## config.mk

```make
export PLATFORM = asap7
export DESIGN_NAME = cmp_sar_search
export DESIGN_NICKNAME = d
export VERILOG_FILES = /design/src/rtl/cmp_pkg.sv /design/src/rtl/cmp_wait_timer.sv /design/src/rtl/cmp_sar_search.sv
export SDC_FILE = /design/constraint.sdc
export NUM_CORES = 1
export LEC_CHECK = 0
export BUFFER_PORTS_ARGS = -buffer_cell BUFx3_ASAP7_75t_R
export CORE_MARGIN = 1
export CORE_UTILIZATION = 60
export CORNER = BC
export DETAILED_ROUTE_END_ITERATION = 16
export HOLD_SLACK_MARGIN = 2.0
export PLACE_DENSITY = 0.89
export SYNTH_ARGS = -nofsm -noshare
export SYNTH_HDL_FRONTEND = slang
export SYNTH_SLANG_ARGS = --single-unit
```

## constraint.sdc

```tcl
# times in ps, capacitances in fF
create_clock -name clk -period 620 [get_ports clk]
set_clock_uncertainty 20 [all_clocks]
set_input_delay 0 -clock clk [delete_from_list [all_inputs] [get_ports clk]]
set_output_delay 0 -clock clk [all_outputs]
set_load 1 [all_outputs]
```

## src/rtl/cmp_pkg.sv

```systemverilog
// cmp_pkg: shared compare codes, FSM states and error causes for the SAR search engine
package cmp_pkg;

    localparam logic [1:0] CMP_EQZ = 2'b00;
    localparam logic [1:0] CMP_GT  = 2'b01;
    localparam logic [1:0] CMP_LT  = 2'b10;
    localparam logic [1:0] CMP_EQ  = 2'b11;

    localparam logic [1:0] ERR_TIMEOUT = 2'b00;
    localparam logic [1:0] ERR_ZERO    = 2'b01;
    localparam logic [1:0] ERR_VERIFY  = 2'b10;

    typedef enum logic [2:0] {
        S_IDLE,
        S_PROBE,
        S_VERIFY,
        S_DONE,
        S_ERR
    } state_t;

endpackage

```

## src/rtl/cmp_wait_timer.sv

```systemverilog
// cmp_wait_timer: counts stalled probe cycles and flags the edge on which the count reaches TIMEOUT
module cmp_wait_timer #(
    parameter int TIMEOUT = 15
) (
    input  logic clk,
    input  logic rst_n,
    input  logic clear,
    input  logic count,
    output logic expired
);

    logic [7:0] cnt;

    // expired fires during the stalled cycle whose edge would bring the count to TIMEOUT
    assign expired = count && (cnt == 8'(TIMEOUT - 1));

    // stall counter, restarted whenever a probe is accepted or none is pending
    always_ff @(posedge clk or negedge rst_n) begin
        if (!rst_n)
            cnt <= '0;
        else if (clear)
            cnt <= '0;
        else if (count)
            cnt <= cnt + 8'd1;
    end

endmodule

```

## src/rtl/cmp_sar_search.sv

```systemverilog
// cmp_sar_search: successive-approximation search recovering a 4-bit target through compare probes
module cmp_sar_search
    import cmp_pkg::*;
#(
    parameter int TIMEOUT = 15
) (
    input  logic       clk,
    input  logic       rst_n,
    input  logic       start,
    output logic [4:0] guess,
    output logic       guess_valid,
    input  logic [1:0] cmp_code,
    input  logic       cmp_valid,
    output logic       busy,
    output logic       done,
    output logic [4:0] result,
    output logic [2:0] steps,
    output logic       err,
    output logic [1:0] err_cause
);

    state_t     state, state_n;
    logic [3:0] acc, acc_n, nacc;
    logic [1:0] idx, idx_n;
    logic [2:0] steps_n;
    logic [4:0] guess_n, result_n;
    logic       done_n, err_n;
    logic [1:0] cause_n;
    logic       accept, expired;

    assign guess_valid = (state == S_PROBE) || (state == S_VERIFY);
    assign busy        = guess_valid;
    assign accept      = guess_valid && cmp_valid;
    assign nacc        = (cmp_code == CMP_GT) ? guess[3:0] : acc;

    cmp_wait_timer #(.TIMEOUT(TIMEOUT)) u_timer (
        .clk     (clk),
        .rst_n   (rst_n),
        .clear   (!guess_valid || accept),
        .count   (guess_valid && !cmp_valid),
        .expired (expired)
    );

    // next-state and datapath update for one probe decision per accept
    always_comb begin
        state_n  = state;
        acc_n    = acc;
        idx_n    = idx;
        steps_n  = steps;
        guess_n  = guess;
        result_n = result;
        done_n   = 1'b0;
        err_n    = err;
        cause_n  = err_cause;
        case (state)
            S_IDLE, S_DONE, S_ERR: begin
                if (start) begin
                    state_n = S_PROBE;
                    acc_n   = '0;
                    idx_n   = 2'd3;
                    steps_n = '0;
                    err_n   = 1'b0;
                    cause_n = ERR_TIMEOUT;
                    guess_n = 5'd8;
                end
            end
            S_PROBE: begin
                if (expired) begin
                    state_n = S_ERR;
                    err_n   = 1'b1;
                    cause_n = ERR_TIMEOUT;
                end else if (accept) begin
                    steps_n = steps + 3'd1;
                    if (cmp_code == CMP_EQ) begin
                        result_n = guess;
                        done_n   = 1'b1;
                        state_n  = S_DONE;
                    end else if (cmp_code == CMP_EQZ) begin
                        state_n = S_ERR;
                        err_n   = 1'b1;
                        cause_n = ERR_ZERO;
                    end else begin
                        acc_n = nacc;
                        if (idx != 2'd0) begin
                            idx_n   = idx - 2'd1;
                            guess_n = {1'b0, nacc | (4'd1 << (idx - 2'd1))};
                        end else if (nacc != 4'd0) begin
                            state_n = S_ERR;
                            err_n   = 1'b1;
                            cause_n = ERR_VERIFY;
                        end else begin
                            state_n = S_VERIFY;
                            guess_n = '0;
                        end
                    end
                end
            end
            S_VERIFY: begin
                if (expired) begin
                    state_n = S_ERR;
                    err_n   = 1'b1;
                    cause_n = ERR_TIMEOUT;
                end else if (accept) begin
                    steps_n = steps + 3'd1;
                    if (cmp_code == CMP_EQZ) begin
                        result_n = '0;
                        done_n   = 1'b1;
                        state_n  = S_DONE;
                    end else begin
                        state_n = S_ERR;
                        err_n   = 1'b1;
                        cause_n = ERR_VERIFY;
                    end
                end
            end
            default: state_n = S_IDLE;
        endcase
    end

    // state and datapath registers
    always_ff @(posedge clk or negedge rst_n) begin
        if (!rst_n) begin
            state     <= S_IDLE;
            acc       <= '0;
            idx       <= '0;
            steps     <= '0;
            guess     <= '0;
            result    <= '0;
            done      <= 1'b0;
            err       <= 1'b0;
            err_cause <= ERR_TIMEOUT;
        end else begin
            state     <= state_n;
            acc       <= acc_n;
            idx       <= idx_n;
            steps     <= steps_n;
            guess     <= guess_n;
            result    <= result_n;
            done      <= done_n;
            err       <= err_n;
            err_cause <= cause_n;
        end
    end

endmodule

```

; ---- Yosys cells after proc, flatten, opt, wreduce, memory -nomap -nowiden
; Index checks and enable logic that the tools add are counted.
[totals]
elab_cells = 142
memories = 0
latchBits = 0
rom_bits = 0
ram_bits = 0
ff_bits = 34
[classes]
n_lt_le_gt_ge = 0
bitwise = 1
n_addsub = 3
n_mul = 0
n_reduce_logical = 25
n_eq_ne = 27
mux = 75
shifts = 1
div_mod_pow = 0
[op_table]
columns = cell, count
row1 = $mux 5, 13
row2 = $mux 3, 13
row3 = $mux 2, 16
row4 = $mux 4, 6
row5 = $reduce_and 7->1, 3
row6 = $pmux 5 s2, 2
row7 = $mux 1, 16
row8 = $mux 8, 2
row9 = $ne 2x2->1 const B, 8
row10 = $ne 3x3->1 const B, 5
row11 = $reduce_bool 2->1, 5
row12 = $pmux 3 s3, 1
row13 = $add 8x1->8 const B, 1
row14 = $eq 8x4->1 const B, 1
row15 = $ne 2x1->1 const B, 4
row16 = $pmux 4 s2, 1
row17 = $reduce_and 4->1, 2
row18 = $reduce_and 8->1, 1
row19 = $eq 3x2->1 const B, 2
row20 = $pmux 2 s3, 1
row21 = $pmux 3 s2, 1
row22 = $reduce_and 6->1, 1
row23 = $ne 5x5->1 const B, 1
row24 = $ne 4x2->1 const B, 1
row25 = other kinds (21), 25

; ---- Longest topological paths before layout
; Gate-level depths: netlist (run 1).
[depth]
word_depth = 10
ltp_mapped = 7
mapped_depth_nobuf = 6

; ---- By module
; From an unflattened synthesis (run 1), not the netlist that was laid out.
[unflattened]
hier_cells = 220
area_unflattened_um2 = 29.306
[modules_own_cells]
columns = mod, cells_per_inst, n_inst, area_per_inst_um2, seq_area_each_um2
row1 = cmp_sar_search, 179, 1, 23.109, 9.098
row2 = cmp_wait_timer, 41, 1, 6.196, 3.033

; ---- Worst setup path after synthesis (run 1)
; OpenSTA, ideal clock, no wires.
[synth_timing]
path_kind = flip-flop to flip-flop
from = register u_timer.cnt[0]
to = register err_cause[1]
stages_incl_launch_ff = 7
slack_ps = 388.2
required_ps = 585.3
arrival_time_ps = 197.1
cell_sequence = DFFASRHQNx1 -> AND4x1 -> AND4x1 -> AO21x1 -> AND4x1 -> AO21x1 -> OA21x2
[synth_via]
elab_chain_cells = 4
elab_cells_between_ends = 12
[synth_lines]
columns = item, line
row1 = start: declaration, cmp_wait_timer.sv:12  ; logic [7:0] cnt;
row2 = start signal: assignment, cmp_wait_timer.sv:24  ; cnt <= cnt + 8'd1;
row3 = $eq 8x4->1 *, cmp_wait_timer.sv:15  ; assign expired = count && (cnt == 8'(TIMEOUT - 1));
row4 = $logic_and 1x1->1 *, cmp_wait_timer.sv:15
row5 = $ne 4x2->1 (no line) (tied with other cells), -
row6 = $reduce_and 8->1 (no line) / $pmux 2 s3 (equally long branches), -
row7 = end signal: assignment, cmp_sar_search.sv:141  ; err_cause <= cause_n;
row8 = end: declaration, cmp_sar_search.sv:19  ; output logic [1:0] err_cause
; Every way passes the cells marked *; elsewhere a longest branch is shown, timed or not.
; A chain may end at the register's enable or synchronous reset.

; ---- Worst setup path after layout (run 1)
[layout_timing]
from = register state[1]
to = register err_cause[1]
[layout_via]
elab_chain_cells = 6
elab_cells_between_ends = 22
[layout_lines]
columns = item, line
row1 = start: declaration, cmp_sar_search.sv:22  ; state_t state, state_n;
row2 = start signal: assignment, cmp_sar_search.sv:133  ; state <= state_n;
row3 = $eq 3x1->1 / $eq 3x2->1 (equally long branches), "cmp_sar_search.sv:31, cmp_sar_search.sv:55"
row4 = $logic_or 1x1->1, cmp_sar_search.sv:31  ; assign guess_valid = (state == S_PROBE) || (state == S_VERIFY);
row5 = $logic_and 1x1->1, cmp_sar_search.sv:40  ; .count (guess_valid && !cmp_valid),
row6 = $logic_and 1x1->1, cmp_wait_timer.sv:15
row7 = $ne 4x2->1 (no line) (tied with other cells), -
row8 = $reduce_and 8->1 (no line) / $pmux 2 s3 (equally long branches), -
; Parallel ways exist; a longest one is shown, timed or not.

==> impl_metrics.env, run 1 <==
export IMPL_status="finished clean"
export IMPL_coreArea_um2=46.3
export IMPL_syn_to_final_growth_pct=22.5
export IMPL_grt_pass1_wl_um=902
export IMPL_powerDensity_nw_per_um2=11500
export IMPL_dpl_hpwl_um=382
export IMPL_endpoint_kind="register"
export IMPL_ys_async_sr_fraction_pct=100
export IMPL_cts_tree="built"
export IMPL_cp_start_kind="register"
export IMPL_cts_sinks=32
export IMPL_clock_power_share_pct=16.6
export IMPL_synth_most_common_cell="DFFASRHQNx1"
export IMPL_hold_slack_ps=2.67
export IMPL_grt_util_all_layers_pct=8.92
export IMPL_clock_fmax_ghz=3.52
export IMPL_start_util_pct=61.5
export IMPL_routed_wl_um=530
export IMPL_wl_per_cell_um=1.60
export IMPL_yosysTopAreaCell="DFFASRHQNx1"
export IMPL_netlist_instances=208
export IMPL_drive_gt1_share_pct=32.0
export IMPL_ys_seq_elements=32
export IMPL_syn_area_per_cell_um2=0.137
export IMPL_postRouteAntennaNets=0
export IMPL_power_leakage_nw=17.1
export IMPL_stdcell_area_um2=34.9
export IMPL_wl_m2_um=185
export IMPL_worst_slack_ps=336
export IMPL_seq_area_frac_synth_pct=42.6
export IMPL_rows=25
export IMPL_pwr_share_comb_pct=52.6
export IMPL_clockBufferDepth=2
export IMPL_internal_power_uw=239
export IMPL_worstHoldPathType="input port to register"
export IMPL_hold_viol_final=0
export IMPL_p_sw_share_pct=40.4
export IMPL_cts_clk_slew_worst_paths_ps=22
export IMPL_fill_cells=242
export IMPL_fin_cells=331
export IMPL_p_sw_uw=162
export IMPL_via_per_inst=6.59
export IMPL_die_h_um=8.89
export IMPL_yosys_warnings=1
export IMPL_dr_wl_m4_um=50
export IMPL_arrival_ps=289
export IMPL_cts_setup_buffers=0
export IMPL_gp_congestion=0.548
export IMPL_finalCritPeriodShare_pct=45.8
export IMPL_seqCellArea_um2=12.1
export IMPL_drtPass1Iterations=3
export IMPL_dp_slack_ps=342
export IMPL_setup_viol=0
export IMPL_dpl_cell_area_um2=32.4
export IMPL_grt_pass1_vias=2061
export IMPL_dp_cells=303
export IMPL_yosys_area_top_type_share_pct=42.6
export IMPL_h_tree_depth=2
export IMPL_yosys_top_cells_count="DFFASRHQNx1 (32), INVx1 (26), AO21x1 (17)"
export IMPL_maxSlewViolCount=0
export IMPL_setup_tns_ps=0
export IMPL_grt_setup_unrepaired="no"
export IMPL_wl_m3_um=278
export IMPL_multi_input_area_um2=14.1
export IMPL_slew_headroom_pct=67.5
export IMPL_crit_required_ps=625
export IMPL_synth_area_leaders="DFFASRHQNx1 (43%), AO21x1 (5.2%), NAND2x1 (4.9%), OAI22x1 (4.6%), INVx1 (4.0%)"
export IMPL_synth_flop_cell="DFFASRHQNx1"
export IMPL_clk_latency_ps=38
export IMPL_die_w_um=8.89
export IMPL_drv_cap=0
export IMPL_fin_nets=286
export IMPL_pwr_share_seq_pct=30.8
export IMPL_synth_cell_area_um2=28.5
export IMPL_first_iter_violations=21
export IMPL_path_max_fanout=14
export IMPL_grt_max_degree=33
export IMPL_worstSetupPathType="register to register"
export IMPL_drc=0
export IMPL_ios=25
export IMPL_fin_crit_ps=284
export IMPL_synth_cell_types=34
export IMPL_die_area_um2=79.0
export IMPL_ir_drop_uv=2670
export IMPL_io_buffers=22
export IMPL_cts_buffers=5
export IMPL_tightest_slew_ps=104
export IMPL_n_antenna_cell=0
export IMPL_vias=2181
export IMPL_root_buffer="BUFx2"
export IMPL_grt_ovfl_total=0
-- cell families after synthesis --
group | Yosys count | share of synthesized area, %
compound gates | 57 | 22.9
xor+xnor | 4 | 2.25
buf+inv | 37 | 7.42
flops | 32 | 42.6
other cells | 2 | 0.307
simple gates | 76 | 24.5
-- cell type report --
| type | count | share of cell area [%] |
|---|---|---|
| tap | 50 | 4.18 |
| sequential | 32 | 34.8 |
| inverter | 28 | 3.68 |
| clock buffer | 8 | 2.88 |
| multi-input combinational | 137 | 40.5 |
| tie | 34 | 4.26 |
| timing repair buffer | 42 | 9.69 |
-- stage by stage --
step	util [%]	power, mW
after global routing	75.4	0.414
final	75.4	0.401
after floorplan	-	0.293
after CTS	75.4	0.399
after detailed placement	70.0	0.327
after global placement	70.0	0.325
-- timing repair --
item                      in CTS  in global routing
hold endpoints to repair      56                  0
hold buffers                  20                  0
resized for setup              0                  0
-- state kept, by name, summed over array words and instances (netlist names) --
name,cells
done,1
guess,4
acc,4
idx,2
err_cause,2
steps,3
state,3
u_timer.cnt,8
result,4
err,1
-- worst paths after layout --
check / slack [ps] / endpoint / from / cells after the start
setup reg to reg: 336 / err_cause[1]$_DFFE_PN0P_ / state[1]$_DFFE_PN0P_ / 6
hold reg to reg: 19 / result[3]$_DFFE_PN0P_ / result[3]$_DFFE_PN0P_ / 1
min in group asynchronous: 11 / acc[0]$_DFFE_PN0P_ / rst_n / 6
max in group asynchronous: 542 / steps[2]$_DFFE_PN0P_ / rst_n / 6
hold / removal: 3 / err_cause[1]$_DFFE_PN0P_ / cmp_code[0] / 6
setup / recovery: 336 / err_cause[1]$_DFFE_PN0P_ / state[1]$_DFFE_PN0P_ / 6
-- power by group through the flow --
stage / Clock (mW) / Combinational, mW / Sequential [mW]
3_3_place_gp: 0 / 0.200 / 0.124
3_5_place_dp: 0 / 0.202 / 0.125
4_1_cts: 0.0669 / 0.209 / 0.123
5_1_grt: 0.0690 / 0.220 / 0.125
2_1_floorplan: 0 / 0.181 / 0.112
6_report: 0.0665 / 0.211 / 0.123
-- worst max-delay path, stage by stage (launching register included) --
cell and delay (ps):
DFFASRHQNx1 74, XOR2x2 38, AND3x1 49, AO21x1 27
AND4x1 30, AO21x1 16, OA21x2 15
-- cells in the final DEF (no fill, tap or decap) --
cell type,count
OR4x1,1
TIELOx1,2
AOI22x1,2
BUFx3,22
AND2x2,12
TIEHIx1,32
AOI21x1,5
OAI21x1,8
INVx1,26
BUFx2,25
OA21x2,8
XNOR2x2,2
NOR3x1,1
OR2x2,5
AO21x1,17
DFFASRHQNx1,32
OA211x2,4
OR3x1,10
AO221x1,1
AO32x1,1
AND4x1,7
AO211x2,1
NAND2x1,16
XOR2x2,2
AND5x1,1
BUFx8,1
OAI22x1,9
OR5x1,2
AND3x1,11
OR3x2,3
OA22x2,1
BUFx12,2
INVx4,1
NOR2x1,7
INVx2,1
-- metal layers --
| metal | global-route usage, % | part of all wire (%) | vias to the layer above |
|---|---|---|---|
| M1 | - | - | 822 |
| M2 | 19.4 | 35 | 1209 |
| M3 | 18.8 | 52 | 124 |
| M4 | 2.75 | 9.4 | 26 |
| M5 | 2.38 | 2.8 | 0 |
| M6 | 0 | 0 | 0 |
| M7 | 0 | 0 | - |
No activity file was read; power rests on OpenSTA's default activity.
==> inputs of run 2 (changes only) <==
- CORE_UTILIZATION: 60 -> 53
- PLACE_DENSITY: 0.89 -> 0.84
- clock period: 620 -> 260 ps (I/O delays scaled with it)
==> run 2 against run 1 <==
Against the previous run:
- clock-buffer cell count is the same
- sequential share of layout area decreased by 0.49 points
- maximum frequency up 11%
- clock power rose by 140%
- die area grew 10%
- power increased by 140%
- utilization fell by 6.2 points
- wire length increased by 1.9%
- critical endpoint is now guess[2]$_DFFE_PN0P_
- largest cell class unchanged
==> impl_metrics.env, run 2 (synthesized netlist as in run 1, its figures left out) <==
export IMPL_ir_drop_uv=6140
export IMPL_dr_wl_m4_um=51
export IMPL_first_iter_violations=22
export IMPL_cts_buffers=5
export IMPL_drc=0
export IMPL_finalCritPeriodShare_pct=98.2
export IMPL_die_h_um=9.33
export IMPL_multi_input_area_um2=14.1
export IMPL_maxSlewViolCount=0
export IMPL_final_util_pct=69.1
export IMPL_grt_max_degree=33
export IMPL_grt_pass1_vias=2074
export IMPL_die_w_um=9.33
export IMPL_fin_cells=338
export IMPL_fin_crit_ps=255
export IMPL_endpoint_kind="register"
export IMPL_wl_m2_um=184
export IMPL_top_register="u_timer.cnt"
export IMPL_slew_headroom_pct=67.8
export IMPL_pwr_share_seq_pct=28.4
export IMPL_setup_viol=0
export IMPL_rows=26
export IMPL_p_sw_share_pct=40.1
export IMPL_h_tree_depth=2
export IMPL_coreArea_um2=51.2
export IMPL_pwr_share_comb_pct=55.2
export IMPL_cts_sinks=32
export IMPL_stdcell_area_um2=35.4
export IMPL_n_antenna_cell=0
export IMPL_r2r_slack_ps=5
export IMPL_grt_ovfl_total=0
export IMPL_dpl_cell_area_um2=32.9
export IMPL_dp_cells=310
export IMPL_min_from="cmp_code[0]"
export IMPL_grt_pass1_wl_um=897
export IMPL_crit_required_ps=265
export IMPL_clock_fmax_ghz=3.92
export IMPL_syn_to_final_growth_pct=24.3
export IMPL_ctsHoldBuffers=20
export IMPL_start_util_pct=55.6
export IMPL_worst_slack_ps=4.67
export IMPL_clockBufferDepth=2
export IMPL_largest_register_ffs=8
export IMPL_gp_congestion=0.565
export IMPL_dpl_hpwl_um=402
export IMPL_hold_depth=6
export IMPL_via_per_inst=6.49
export IMPL_cts_tree="built"
export IMPL_crit_top_cell="OR3x2"
export IMPL_power_leakage_nw=17.5
export IMPL_worstSetupPathType="register to register"
export IMPL_cts_setup_buffers=0
export IMPL_path_cells="INVx4 > OR3x2 > OR3x2 > OR3x2 > OA21x2 > OAI22x1 > BUFx2"
export IMPL_post_cts_resized=0
export IMPL_powerDensity_nw_per_um2=27500
export IMPL_cp_start_kind="register"
export IMPL_vias=2193
export IMPL_seqCellArea_um2=12.1
export IMPL_wl_m3_um=280
export IMPL_die_area_um2=87.0
export IMPL_status="finished clean"
export IMPL_grt_util_all_layers_pct=7.84
export IMPL_crit_buf_inv=2
export IMPL_fill_cells=291
export IMPL_path_max_fanout=7
export IMPL_cts_clk_slew_worst_paths_ps=24
export IMPL_layout_common_cells="DFFASRHQNx1 (32), TIEHIx1 (32), BUFx3 (27)"
export IMPL_crit_family="simple AND/OR/NAND/NOR gates"
export IMPL_io_buffers=22
export IMPL_root_buffer="BUFx2"
export IMPL_wl_per_cell_um=1.60
export IMPL_routed_wl_um=540
export IMPL_clock_power_share_pct=16.4
export IMPL_drv_cap=0
export IMPL_power_uw=975
export IMPL_min_to="err_cause[1]$_DFFE_PN0P_"
export IMPL_r2r_start="state[1]$_DFFE_PN0P_"
export IMPL_worstHoldPathType="input port to register"
export IMPL_hold_viol_final=0
export IMPL_dp_slack_ps=20.3
export IMPL_fin_nets=291
export IMPL_worst_r2r_endpoint="guess[2]$_DFFE_PN0P_"
export IMPL_tightest_slew_ps=103
export IMPL_ios=25
export IMPL_drtPass1Iterations=4
export IMPL_internal_power_uw=584
export IMPL_clk_latency_ps=38
export IMPL_grt_setup_unrepaired="no"
export IMPL_p_sw_uw=391
export IMPL_cpPeakStageDelay_ps=60
export IMPL_drive_gt1_share_pct=33.2
export IMPL_arrival_ps=261
export IMPL_postRouteAntennaNets=0
export IMPL_hold_slack_ps=2.07
export IMPL_slowest_stage="DFFASRHQNx1"
export IMPL_r2r_cells=7
export IMPL_setup_tns_ps=0
==> run 2: power groups by stage <==
| stage | combinational, mW | clock (mW) | sequential, mW |
|---|---|---|---|
| after global routing | 0.558 | 0.167 | 0.281 |
| after detailed placement | 0.516 | 0 | 0.282 |
| final | 0.538 | 0.160 | 0.277 |
| after CTS | 0.535 | 0.161 | 0.277 |
| after floorplan | 0.432 | 0 | 0.266 |
| after global placement | 0.512 | 0 | 0.281 |
==> run 2: cell type report <==
| class | count | share of cell area [%] |
|---|---|---|
| Multi-Input combinational cell | 137 | 40.0 |
| Timing Repair Buffer | 47 | 10.8 |
| Tap cell | 52 | 4.29 |
| Inverter | 28 | 3.63 |
| Sequential cell | 32 | 34.3 |
| Clock buffer | 8 | 2.84 |
| Tie cell | 34 | 4.20 |
==> run 2: worst max-delay path by stage <==
| stage | startpoint | end | cells past startpoint |
|---|---|---|---|
| after floorplan | u_timer.cnt[0]$_DFF_PN0_ | err_cause[1]$_DFFE_PN0P_ | 6 |
| after global placement | u_timer.cnt[0]$_DFF_PN0_ | err_cause[1]$_DFFE_PN0P_ | 6 |
| after detailed placement | u_timer.cnt[0]$_DFF_PN0_ | err_cause[1]$_DFFE_PN0P_ | 6 |
| after CTS | state[1]$_DFFE_PN0P_ | guess[2]$_DFFE_PN0P_ | 7 |
| after global routing | state[1]$_DFFE_PN0P_ | guess[2]$_DFFE_PN0P_ | 7 |
| final | state[1]$_DFFE_PN0P_ | guess[2]$_DFFE_PN0P_ | 7 |
==> run 2: routing by layer <==
metal	up-vias	part of all wire [%]	global-route usage, %
M7	-	0	0
M6	0	0	0
M5	0	4.4	3.03
M4	25	9.4	2.53
M3	136	52	16.2
M2	1200	34	16.5
M1	832	-	-
==> run 2: worst reg2reg max path, stage by stage (launching register included) <==
cell and delay [ps]:
DFFASRHQNx1 60, INVx4 9, OR3x2 33, OR3x2 35, OR3x2 34, OA21x2 26, OAI22x1 11, BUFx2 16
==> inputs of run 3 (changes only) <==
==> constraint.sdc (replaced) <==
# times in ps, capacitances in fF
create_clock -name clk -period 260 [get_ports clk]
set_clock_uncertainty 20 [all_clocks]
set_input_delay 39 -clock clk [delete_from_list [all_inputs] [get_ports clk]]
set_output_delay 39 -clock clk [all_outputs]
set_load 1 [all_outputs]
==> run 3 against run 2 <==
Against the previous run:
- non-clock buffer count decreased by 16
- clock power barely moved
- maximum frequency rose by 4.6%
- critical path type unchanged
- final cell count down 4.7%
- hold slack better by 1.5 ps
- die area unchanged
- first-iteration DRC count rose by 14%
- wire length down 2.8%
- critical endpoint is now err_cause[1]$_DFFE_PN0P_
- combinational power is 3% lower
==> impl_metrics.env, run 3 (synthesized netlist as in run 1, its figures left out) <==
export IMPL_io_buffers=22
export IMPL_dp_slack_ps=20.3
export IMPL_power_leakage_nw=16.8
export IMPL_gp_congestion=0.565
export IMPL_die_area_um2=87.0
export IMPL_hold_viol_final=0
export IMPL_n_antenna_cell=0
export IMPL_die_w_um=9.33
export IMPL_worstHoldPathType="input port to register"
export IMPL_endpoint_kind="register"
export IMPL_worst_slack_ps=16.0
export IMPL_multi_input_area_um2=14.1
export IMPL_rows=26
export IMPL_start_util_pct=55.6
export IMPL_seqCellArea_um2=12.1
export IMPL_grt_max_degree=30
export IMPL_status="finished clean"
export IMPL_setup_viol=0
export IMPL_grt_pass1_vias=1983
export IMPL_vias=2107
export IMPL_h_tree_depth=2
export IMPL_cts_tree="built"
export IMPL_grt_util_all_layers_pct=7.64
export IMPL_root_buffer="BUFx2"
export IMPL_fill_cells=299
export IMPL_drtPass1Iterations=4
export IMPL_die_h_um=9.33
export IMPL_cts_sinks=32
export IMPL_via_per_inst=6.54
export IMPL_drc=0
export IMPL_grt_ovfl_total=0
export IMPL_maxSlewViolCount=0
export IMPL_finalCritPeriodShare_pct=93.9
export IMPL_clk_latency_ps=38
export IMPL_cts_buffers=5
export IMPL_first_iter_violations=25
export IMPL_ir_drop_uv=6100
export IMPL_worstSetupPathType="register to register"
export IMPL_powerDensity_nw_per_um2=28000
export IMPL_fin_nets=275
export IMPL_ios=25
export IMPL_crit_required_ps=266
export IMPL_cp_start_kind="register"
export IMPL_path_max_fanout=6
export IMPL_top_register="u_timer.cnt"
export IMPL_slew_headroom_pct=70.5
export IMPL_arrival_ps=250
export IMPL_syn_to_final_growth_pct=20.2
export IMPL_clock_fmax_ghz=4.10
export IMPL_fin_crit_ps=244
export IMPL_postRouteAntennaNets=0
export IMPL_post_cts_resized=0
export IMPL_cts_clk_slew_worst_paths_ps=23
export IMPL_tightest_slew_ps=94.3
export IMPL_largest_register_ffs=8
export IMPL_layout_common_cells="DFFASRHQNx1 (32), TIEHIx1 (32), BUFx3 (27)"
export IMPL_routed_wl_um=525
export IMPL_drv_cap=0
export IMPL_dpl_hpwl_um=402
export IMPL_grt_pass1_wl_um=866
export IMPL_drive_gt1_share_pct=29.3
export IMPL_coreArea_um2=51.2
export IMPL_grt_setup_unrepaired="no"
export IMPL_wl_per_cell_um=1.63
export IMPL_clockBufferDepth=2
export IMPL_setup_tns_ps=0
-- run 3: cell count changes in the layout (fill, tap and decap cells not counted) --
cell	delta
BUFx2	-16
-- run 3: routing by layer --
metal / track usage [%] / routed length [um] / vias to the layer above
M2: 16.6 / 191 / 1167
M7: 0 / 0 / -
M6: 0 / 0 / 0
M5: 2.25 / 15 / 0
M3: 16.0 / 275 / 122
M4: 2.30 / 42 / 18
M1: - / - / 800
-- run 3: worst max-delay path, cell delays in order (launching register included) --
cell         delay, ps
DFFASRHQNx1         60
AND4x1              27
AND4x1              36
AO21x1              26
AND4x1              30
AO21x1              16
OA21x2              16
-- run 3: power breakdown --
| part | internal [mW] | total, mW | switching (mW) |
|---|---|---|---|
| Sequential | 0.220 | 0.277 | 0.0570 |
| Combinational | 0.257 | 0.521 | 0.264 |
| Clock | 0.0947 | 0.160 | 0.0651 |
| Total | 0.572 | 0.958 | 0.386 |
-- run 3: worst paths after layout --
path,slack [ps],startpoint,end,cells after the start
worst max-delay path,16,u_timer.cnt[0]$_DFF_PN0_,err_cause[1]$_DFFE_PN0P_,6
worst min-delay path,4,cmp_valid,steps[0]$_DFFE_PN0P_,3
worst max register to register,16,u_timer.cnt[0]$_DFF_PN0_,err_cause[1]$_DFFE_PN0P_,6
worst min register to register,19,result[3]$_DFFE_PN0P_,result[3]$_DFFE_PN0P_,1
max in group asynchronous,153,rst_n,result[0]$_DFFE_PN0P_,5
min in group asynchronous,6,rst_n,steps[0]$_DFFE_PN0P_,4
-- run 3: area by class of cell --
type                       instances  share of cell area [%]
inverter                          28                    3.75
clock buffer                       8                    2.94
timing repair buffer              31                    7.75
sequential                        32                    35.4
multi-input combinational        137                    41.3
tie                               34                    4.35
tap                               52                    4.43
-- run 3: per-stage QoR --
| stage | hold WS [ps] | cell area [um^2] | utilization [%] | cells | power, mW |
|---|---|---|---|---|---|
| 4_1_cts | 3.24 | 34.2 | 66.9 | 322 | 0.958 |
| 3_5_place_dp | 18.4 | 32.9 | 64.3 | 310 | 0.798 |
| 6_report | 3.61 | 34.2 | 66.9 | 322 | 0.958 |
| 2_1_floorplan | 2.10 | 29.9 | - | 240 | 0.698 |
| 5_1_grt | 2.56 | 34.2 | 66.9 | 322 | 0.989 |
| 3_3_place_gp | 17.7 | 32.9 | 64.3 | 310 | 0.792 |
-- run 3: timing repair --
item,CTS,global route
endpoints found under the hold margin,32,0
setup buffers,0,0
endpoints found under the setup margin,0,0
hold buffers,4,0
